File: config.mk
export PLATFORM = ihp-sg13g2
export DESIGN_NAME = mc_ctrl
export DESIGN_NICKNAME = d
export VERILOG_FILES = /design/src/rtl/mc_ctrl.sv
export SDC_FILE = /design/constraint.sdc
export NUM_CORES = 1
export LEC_CHECK = 0
export BUFFER_PORTS_ARGS = -buffer_cell sg13g2_buf_2
export CAP_MARGIN = 20
export CELL_PAD_IN_SITES_DETAIL_PLACEMENT = 0
export CELL_PAD_IN_SITES_GLOBAL_PLACEMENT = 1
export CORE_MARGIN = 25
export CORE_UTILIZATION = 34
export CTS_CLUSTER_DIAMETER = 60
export DETAILED_ROUTE_END_ITERATION = 10
export PLACE_DENSITY = 0.95
export SYNTH_ARGS = -nofsm -noshare
export SYNTH_HDL_FRONTEND = slang
export SYNTH_SLANG_ARGS = --single-unit
File: constraint.sdc
create_clock -name clk -period 3.1 [get_ports clk]
set_input_delay 0.465 -clock clk [delete_from_list [all_inputs] [get_ports clk]]
set_output_delay 0.465 -clock clk [all_outputs]
set_load 0.02 [all_outputs]
File: src/rtl/mc_ctrl.sv
// Control FSM for a multi-cycle MIPS-subset datapath: decodes IR and drives
// per-cycle enables and mux selects for lw, sw, R-type, beq and j.
module mc_ctrl (
  input  logic        clk,
  input  logic        rst,
  input  logic [31:0] ir_data,
  input  logic        zero,
  output logic        write_pc,
  output logic        iord,
  output logic        write_mem,
  output logic        write_dr,
  output logic        write_ir,
  output logic        memtoreg,
  output logic        regdst,
  output logic [1:0]  pcsource,
  output logic        write_c,
  output logic [1:0]  alu_ctrl,
  output logic        alu_srcA,
  output logic [1:0]  alu_srcB,
  output logic        write_a,
  output logic        write_b,
  output logic        write_reg,
  output logic [3:0]  state,
  output logic [3:0]  insn_type,
  output logic [3:0]  insn_code,
  output logic [2:0]  insn_stage
);

  typedef enum logic [3:0] {
    S_IF = 4'd0, S_ID = 4'd1, S_MADDR = 4'd2, S_MRD = 4'd3, S_LWWB = 4'd4,
    S_MWR = 4'd5, S_REX = 4'd6, S_RWB = 4'd7, S_BEQ = 4'd8, S_J = 4'd9
  } state_t;

  localparam logic [5:0] OP_R = 6'h00, OP_LW = 6'h23, OP_SW = 6'h2B,
                         OP_BEQ = 6'h04, OP_J = 6'h02;
  localparam logic [3:0] T_ILL = 4'd0, T_R = 4'd1, T_LW = 4'd2,
                         T_SW = 4'd3, T_BEQ = 4'd4, T_J = 4'd5;

  // Power-up value lets the FSM start fetching without a reset pulse.
  state_t state_q = S_IF;
  state_t state_d;

  logic [5:0] opcode, funct;
  logic [3:0] dec_type, dec_code;
  logic       unused_ir_bits;

  assign opcode         = ir_data[31:26];
  assign funct          = ir_data[5:0];
  assign unused_ir_bits = ^ir_data[25:6];

  always_comb begin
    dec_type = T_ILL;
    dec_code = 4'd0;
    case (opcode)
      OP_R: begin
        dec_type = T_R;
        case (funct)
          6'h20:   dec_code = 4'd1;
          6'h22:   dec_code = 4'd2;
          6'h24:   dec_code = 4'd3;
          6'h25:   dec_code = 4'd4;
          6'h27:   dec_code = 4'd5;
          6'h2A:   dec_code = 4'd6;
          default: dec_code = 4'd0;
        endcase
      end
      OP_LW:   dec_type = T_LW;
      OP_SW:   dec_type = T_SW;
      OP_BEQ:  dec_type = T_BEQ;
      OP_J:    dec_type = T_J;
      default: dec_type = T_ILL;
    endcase
  end

  always_ff @(posedge clk) begin
    if (rst) begin
      state_q   <= S_IF;
      insn_type <= 4'd0;
      insn_code <= 4'd0;
    end else begin
      state_q <= state_d;
      // Decode is captured once per instruction, at the end of ID.
      if (state_q == S_ID) begin
        insn_type <= dec_type;
        insn_code <= dec_code;
      end
    end
  end

  always_comb begin
    state_d = S_IF;
    case (state_q)
      S_IF: state_d = S_ID;
      S_ID: begin
        case (dec_type)
          T_LW, T_SW: state_d = S_MADDR;
          T_R:        state_d = S_REX;
          T_BEQ:      state_d = S_BEQ;
          T_J:        state_d = S_J;
          default:    state_d = S_IF;
        endcase
      end
      S_MADDR: begin
        if (dec_type == T_LW)      state_d = S_MRD;
        else if (dec_type == T_SW) state_d = S_MWR;
        else                       state_d = S_IF;
      end
      S_MRD:   state_d = S_LWWB;
      S_REX:   state_d = S_RWB;
      default: state_d = S_IF;
    endcase
  end

  always_comb begin
    write_pc  = 1'b0;
    iord      = 1'b0;
    write_mem = 1'b0;
    write_dr  = 1'b0;
    write_ir  = 1'b0;
    memtoreg  = 1'b0;
    regdst    = 1'b0;
    pcsource  = 2'b00;
    write_c   = 1'b0;
    alu_ctrl  = 2'b00;
    alu_srcA  = 1'b0;
    alu_srcB  = 2'b00;
    write_a   = 1'b0;
    write_b   = 1'b0;
    write_reg = 1'b0;
    case (state_q)
      S_IF: begin
        write_ir = 1'b1;
        write_pc = 1'b1;
        alu_srcB = 2'b01;
      end
      S_ID: begin
        write_a  = 1'b1;
        write_b  = 1'b1;
        write_c  = 1'b1;
        alu_srcB = 2'b11;
      end
      S_MADDR: begin
        alu_srcA = 1'b1;
        alu_srcB = 2'b10;
        write_c  = 1'b1;
      end
      S_MRD: begin
        iord     = 1'b1;
        write_dr = 1'b1;
      end
      S_LWWB: begin
        write_reg = 1'b1;
        memtoreg  = 1'b1;
      end
      S_MWR: begin
        iord      = 1'b1;
        write_mem = 1'b1;
      end
      S_REX: begin
        alu_srcA = 1'b1;
        alu_ctrl = 2'b10;
        write_c  = 1'b1;
      end
      S_RWB: begin
        write_reg = 1'b1;
        regdst    = 1'b1;
      end
      S_BEQ: begin
        alu_srcA = 1'b1;
        alu_ctrl = 2'b01;
        pcsource = 2'b01;
        write_pc = zero;
      end
      S_J: begin
        pcsource = 2'b10;
        write_pc = 1'b1;
      end
      default: ;
    endcase
  end

  always_comb begin
    case (state_q)
      S_IF:                       insn_stage = 3'd0;
      S_ID:                       insn_stage = 3'd1;
      S_MADDR, S_REX, S_BEQ, S_J: insn_stage = 3'd2;
      S_MRD, S_MWR:               insn_stage = 3'd3;
      S_LWWB, S_RWB:              insn_stage = 3'd4;
      default:                    insn_stage = 3'd0;
    endcase
  end

  assign state = state_q;

endmodule

==> flow_metrics.env, run 1 <==
export IMPL_status="finished, final reports clean"
export IMPL_first_global_vias=917
export IMPL_critPathKind="flop to output port"
export IMPL_cts_resized=0
export IMPL_h_tree_depth=1
export IMPL_drive_gt1_frac=0.288
export IMPL_relSlewSlack=0.928
export IMPL_layout_min_cycle_time_ns=1.62
export IMPL_ant_nets=0
export IMPL_fanout_violations=0
export IMPL_report_final_slew_viol_count=0
export IMPL_p_clk_frac=0.158
export IMPL_vias_per_cell=5.21
export IMPL_tightestPinTransition_ns=0.181
export IMPL_setup_tns_ns=0
export IMPL_hold_violations=0
export IMPL_row_count=18
export IMPL_syn_instance_count=120
export IMPL_worstPathRequired_ns=2.63
export IMPL_coreArea_um2=4700
export IMPL_ys_seq_area_frac=0.383
export IMPL_ir_drop_v=0.00114
export IMPL_diodes=0
export IMPL_synthFlopType="dfrbpq_1"
export IMPL_p_leak_uw=0.167
export IMPL_finalClockSkew_ns=0.00586
export IMPL_cts_tree="built"
export IMPL_setup_violations=0
export IMPL_swShare=0.188
export IMPL_rsz0062_at_grt="no"
export IMPL_clk_pin_slew_ns=0.07
export IMPL_min_period_over_period=0.521
export IMPL_max_freq_ghz=0.619
export IMPL_hold_buffers=0
export IMPL_fillers=308
export IMPL_drt_iter0_markers=55
export IMPL_grt_total_usage=0.0389
export IMPL_yosys_warnings=1
export IMPL_grt_max_degree=9
export IMPL_dr_pass1_iters=4
export IMPL_place_congestion=0.521
export IMPL_cp_start_kind="flop"
export IMPL_die_h_um=120
export IMPL_pwr_density_cell_nw_per_um2=155
export IMPL_worst_slack_ns=1.48
export IMPL_start_util=0.353
export IMPL_cts_buffers=3
export IMPL_wl_per_cell_um=23.1
export IMPL_cts_sinks=13
export IMPL_wl_um=4080
export IMPL_postCtsSetupBuffers=0
export IMPL_ys_types=29
export IMPL_worstHoldPathType="flop to flop"
export IMPL_taps=0
export IMPL_port_buffers=45
export IMPL_nNetsFinal=213
export IMPL_die_x_um=120
export IMPL_antenna_found_initial=0
export IMPL_netlist_area_um2=1660
export IMPL_p_sw_uw=61.8
export IMPL_whs_ns=0.299
export IMPL_p_comb_frac=0.145
export IMPL_grt_pass1_wl_um=6100
export IMPL_die_area_um2=14400
export IMPL_drc=0
export IMPL_arrival_ns=1.15
export IMPL_seqPwrFrac=0.697
export IMPL_maxCapViolations=0
export IMPL_routed_via_count=923
export IMPL_end_kind="output port"
export IMPL_ys_ff_latch=13
export IMPL_area_growth_pct=27.5
export IMPL_clockBufferDepth=2
export IMPL_post_place_ws_ns=1.69
export IMPL_synth_avg_cell_area_um2=13.8
export IMPL_root_buffer="buf_2"
export IMPL_cp_max_fo=8
export IMPL_clock_latency_ns=0.17
export IMPL_intPower_uw=267
export IMPL_pin_count=68
export IMPL_grt_overflow_total=0
export IMPL_hpwl_um=3600
## area by class of cell
class	instances	area [um^2]	share of cell area
Clock buffer	3	27.2	0.0128
Clock inverter	1	5.44	0.00257
Sequential cell	13	637	0.301
Tie cell	15	109	0.0514
Timing Repair Buffer	51	452	0.213
Multi-Input combinational cell	91	873	0.412
Inverter	3	16.3	0.00771
## cell usage after synthesis, types with 2 or more instances
master / number / area [um^2]
nor2_1: 15 / 109
dfrbpq_1: 13 / 637
nand2_1: 13 / 94.3
a21oi_1: 10 / 90.7
nand2b_1: 9 / 81.6
o21ai_1: 8 / 72.6
buf_1: 7 / 50.8
nor3_1: 5 / 45.4
nand3_1: 4 / 36.3
nor2b_1: 4 / 36.3
or2_1: 4 / 36.3
and3_1: 3 / 38.1
inv_1: 3 / 16.3
or3_1: 3 / 38.1
and4_1: 2 / 29.0
buf_8: 2 / 47.2
nor4_2: 2 / 43.5
xor2_1: 2 / 29.0
## power by group through the flow
stage	registers [uW]	logic, uW	clock network [uW]
after global placement	234	46.4	0
after floorplan	235	27.4	0
after CTS	229	47.5	55.4
after global routing	229	52.8	62.1
final	229	47.7	51.9
after detailed placement	234	47.4	0
## cells in the final DEF (no fill, tap or decap)
| cell | instances |
|---|---|
| buf_2 | 48 |
| nor2_1 | 15 |
| nand2_1 | 13 |
| dfrbpq_1 | 13 |
| tiehi | 13 |
| a21oi_1 | 10 |
| nand2b_1 | 9 |
| o21ai_1 | 8 |
| buf_1 | 6 |
| nor3_1 | 5 |
| nor2b_1 | 4 |
| inv_1 | 4 |
| or2_1 | 4 |
| nand3_1 | 4 |
| or3_1 | 3 |
| and3_1 | 3 |
| and4_1 | 2 |
| nor4_2 | 2 |
| xor2_1 | 2 |
| tielo | 2 |
| nand2b_2 | 1 |
| a22oi_1 | 1 |
| nor4_1 | 1 |
| a221oi_1 | 1 |
| nand4_1 | 1 |
| nand3b_1 | 1 |
| mux2_1 | 1 |
## critical path, cell delays in order (launching register included)
cell and delay (ns):
dfrbpq_1 0.23, buf_1 0.15, buf_1 0.18, nand2_1 0.12
nor2_1 0.10, or2_1 0.10, buf_2 0.10
## path summary, 6_finish.rpt
| check | slack, ns | cells past startpoint | endpoint | startpoint |
|---|---|---|---|---|
| max | 1.48 | 6 | iord | state[1] |
| min | 0.30 | 2 | insn_code[2] | insn_code[2] |
| max reg2reg | 1.84 | 5 | insn_code[0] | state[0] |
| min reg2reg | 0.30 | 2 | insn_code[2] | insn_code[2] |
## layer usage
layer / track usage / wire length, um / vias up
Metal1: - / - / 508
Metal2: 0.108 / 2550 / 403
Metal3: 0.0540 / 1510 / 12
Metal4: 0 / 22 / 0
Metal5: 0 / 0 / -
## cells by family after synthesis
kind of cell / after synthesis / synth area share
AO/OA/AOI/OAI: 20 / 0.114
other: 2 / 0.00873
buffers and inverters: 14 / 0.0830
multiplexers: 1 / 0.0109
AND/OR/NAND/NOR: 68 / 0.383
XOR/XNOR: 2 / 0.0175
flip-flops: 13 / 0.383
## metrics by stage
stage | total power [uW] | utilization | cells | cell area [um^2]
finish | 329 | 0.451 | 177 | 2120
global route | 343 | 0.451 | 177 | 2120
CTS | 332 | 0.451 | 177 | 2120
detailed placement | 281 | 0.444 | 173 | 2090
global placement | 281 | 0.444 | 173 | 2090
floorplan | 262 | - | 133 | 1760
## registers in the layout, summed over array words and instances, names as in the netlist
signal	flops
insn_type	3
insn_stage	3
state	4
insn_code	3
No activity file was read; power rests on OpenSTA's default activity.
==> run 2: changes to the inputs <==
--- a/config.mk
+++ b/config.mk
@@ -10,10 +10,10 @@
 export CELL_PAD_IN_SITES_DETAIL_PLACEMENT = 0
 export CELL_PAD_IN_SITES_GLOBAL_PLACEMENT = 1
 export CORE_MARGIN = 25
-export CORE_UTILIZATION = 34
+export CORE_UTILIZATION = 31
 export CTS_CLUSTER_DIAMETER = 60
 export DETAILED_ROUTE_END_ITERATION = 10
-export PLACE_DENSITY = 0.95
+export PLACE_DENSITY = 0.9
 export SYNTH_ARGS = -nofsm -noshare
 export SYNTH_HDL_FRONTEND = slang
 export SYNTH_SLANG_ARGS = --single-unit
==> constraint.sdc (replaced) <==
create_clock -name clk -period 1.6 [get_ports clk]
set_input_delay 0.24 -clock clk [delete_from_list [all_inputs] [get_ports clk]]
set_output_delay 0.24 -clock clk [all_outputs]
set_load 0.02 [all_outputs]
==> flow_metrics.env, run 2 (same netlist as run 1, synthesis figures left out) <==
export IMPL_hold_violations=0
export IMPL_whs_ns=0.205
export IMPL_p_leak_uw=0.180
export IMPL_cp_start_kind="flop"
export IMPL_fanout_violations=0
export IMPL_vias_per_cell=5.21
export IMPL_setup_tns_ns=0
export IMPL_seqPwrFrac=0.658
export IMPL_clock_latency_ns=0.17
export IMPL_cts_tree="built"
export IMPL_hold_buffers=0
export IMPL_ff2ff_path_depth=4
export IMPL_rsz0062_at_grt="no"
export IMPL_rr_endpoint="insn_code[0]"
export IMPL_cts_sinks=13
export IMPL_wl_per_cell_um=24.7
export IMPL_arrival_ns=1.13
export IMPL_ir_drop_v=0.00328
export IMPL_pin_count=68
export IMPL_whs_endpoint="insn_type[1]"
export IMPL_row_count=18
export IMPL_worstHoldPathType="primary input to flop"
export IMPL_min_period_over_period=0.859
export IMPL_die_h_um=123
export IMPL_dr_pass1_iters=4
export IMPL_cp_max_fo=8
export IMPL_pwr_density_cell_nw_per_um2=317
export IMPL_hpwl_um=3860
export IMPL_final_common_cell="buf_2"
export IMPL_die_x_um=123
export IMPL_drt_iter0_markers=54
export IMPL_fillers=335
export IMPL_tightestPinTransition_ns=0.185
export IMPL_timing_rr_start="state[3]"
export IMPL_critPathKind="flop to output port"
export IMPL_taps=0
export IMPL_drc=0
export IMPL_ant_nets=0
export IMPL_layout_common_cells="buf_2, nor2_1, nand2_1, dfrbpq_1, tiehi"
export IMPL_setup_violations=0
export IMPL_layout_min_cycle_time_ns=1.37
export IMPL_intPower_uw=552
export IMPL_largest_reg_flops=4
export IMPL_maxCapViolations=0
export IMPL_antenna_found_initial=0
export IMPL_grt_max_degree=9
export IMPL_p_sw_uw=126
export IMPL_whs_path_depth=2
export IMPL_grt_pass1_wl_um=6730
export IMPL_port_buffers=45
export IMPL_cts_buffers=3
export IMPL_place_congestion=0.518
export IMPL_r2r_slack_ns=0.52
export IMPL_nNetsFinal=214
export IMPL_grt_total_usage=0.0393
export IMPL_max_freq_ghz=0.728
export IMPL_worstPathRequired_ns=1.36
export IMPL_finalClockSkew_ns=0.00390
export IMPL_postCtsSetupBuffers=0
export IMPL_start_util=0.337
export IMPL_wl_um=4390
export IMPL_first_global_vias=931
export IMPL_swShare=0.185
export IMPL_h_tree_depth=1
export IMPL_hold_path_startpoint="rst"
export IMPL_coreArea_um2=4930
export IMPL_area_growth_pct=28.9
export IMPL_cts_resized=0
export IMPL_clockBufferDepth=2
export IMPL_report_final_slew_viol_count=0
export IMPL_p_comb_frac=0.141
export IMPL_status="finished, final reports clean"
export IMPL_root_buffer="buf_4"
export IMPL_relSlewSlack=0.926
export IMPL_p_clk_frac=0.201
export IMPL_end_kind="output port"
export IMPL_clk_pin_slew_ns=0.05
export IMPL_drive_gt1_frac=0.287
export IMPL_routed_via_count=928
export IMPL_grt_overflow_total=0
export IMPL_diodes=0
export IMPL_die_area_um2=15200
-- run 2: changes by cell type in the layout (fill, tap and decap cells not counted), sizes merged --
cell | previous run | this run
buf | 54 | 55
-- run 2: area by class of cell --
class                   count  area, um^2  share of cell area
multi-input cells          91         873               0.407
flip-flops and latches     13         637               0.297
clock inverters             1        5.44             0.00254
tie cells                  15         109              0.0508
clock buffers               3        43.5              0.0203
repair buffers             52         459               0.214
inverters                   3        16.3             0.00762
-- run 2: power groups by stage --
| stage | sequential, uW | combinational (uW) | clock, uW |
|---|---|---|---|
| 6_report | 446 | 95.3 | 137 |
| 3_5_place_dp | 453 | 95.3 | 0 |
| 2_1_floorplan | 455 | 53.0 | 0 |
| 3_3_place_gp | 452 | 92.9 | 0 |
| 4_1_cts | 446 | 95.5 | 144 |
| 5_1_grt | 446 | 106 | 154 |
-- run 2: worst max path at each step --
stage,startpoint,endpoint,slack (ns),cells after the start
final,state[0],write_reg,0.23,6
after global routing,state[0],write_reg,0.13,6
after CTS,state[0],write_reg,0.22,6
after detailed placement,state[0],write_reg,0.42,6
after global placement,ir_data[31],insn_code[0],0.46,5
after floorplan,state[1],write_reg,0.43,4
-- run 2: per-layer routing --
metal	GRT usage	share of wire	wire, um	up-vias
Metal1	-	-	-	515
Metal2	0.110	0.62	2710	398
Metal3	0.0535	0.37	1630	15
Metal4	0	0.011	50	0
Metal5	0	0	0	-
-- run 2: through the flow --
step                 util  cell area [um^2]  worst slack, ns  cells  power (uW)
CTS                 0.435              2140            0.220    178         686
floorplan               -              1760            0.429    133         508
global route        0.435              2140            0.134    178         706
finish              0.435              2140            0.226    178         678
global placement    0.425              2090            0.458    174         545
detailed placement  0.425              2090            0.421    174         548
-- run 2: critical path, cell delays in order (launching register included) --
cell and delay, ns:
dfrbpq_1 0.24, buf_1 0.19, buf_1 0.13, nand2_1 0.10
nor2_1 0.11, or2_1 0.10, buf_2 0.10
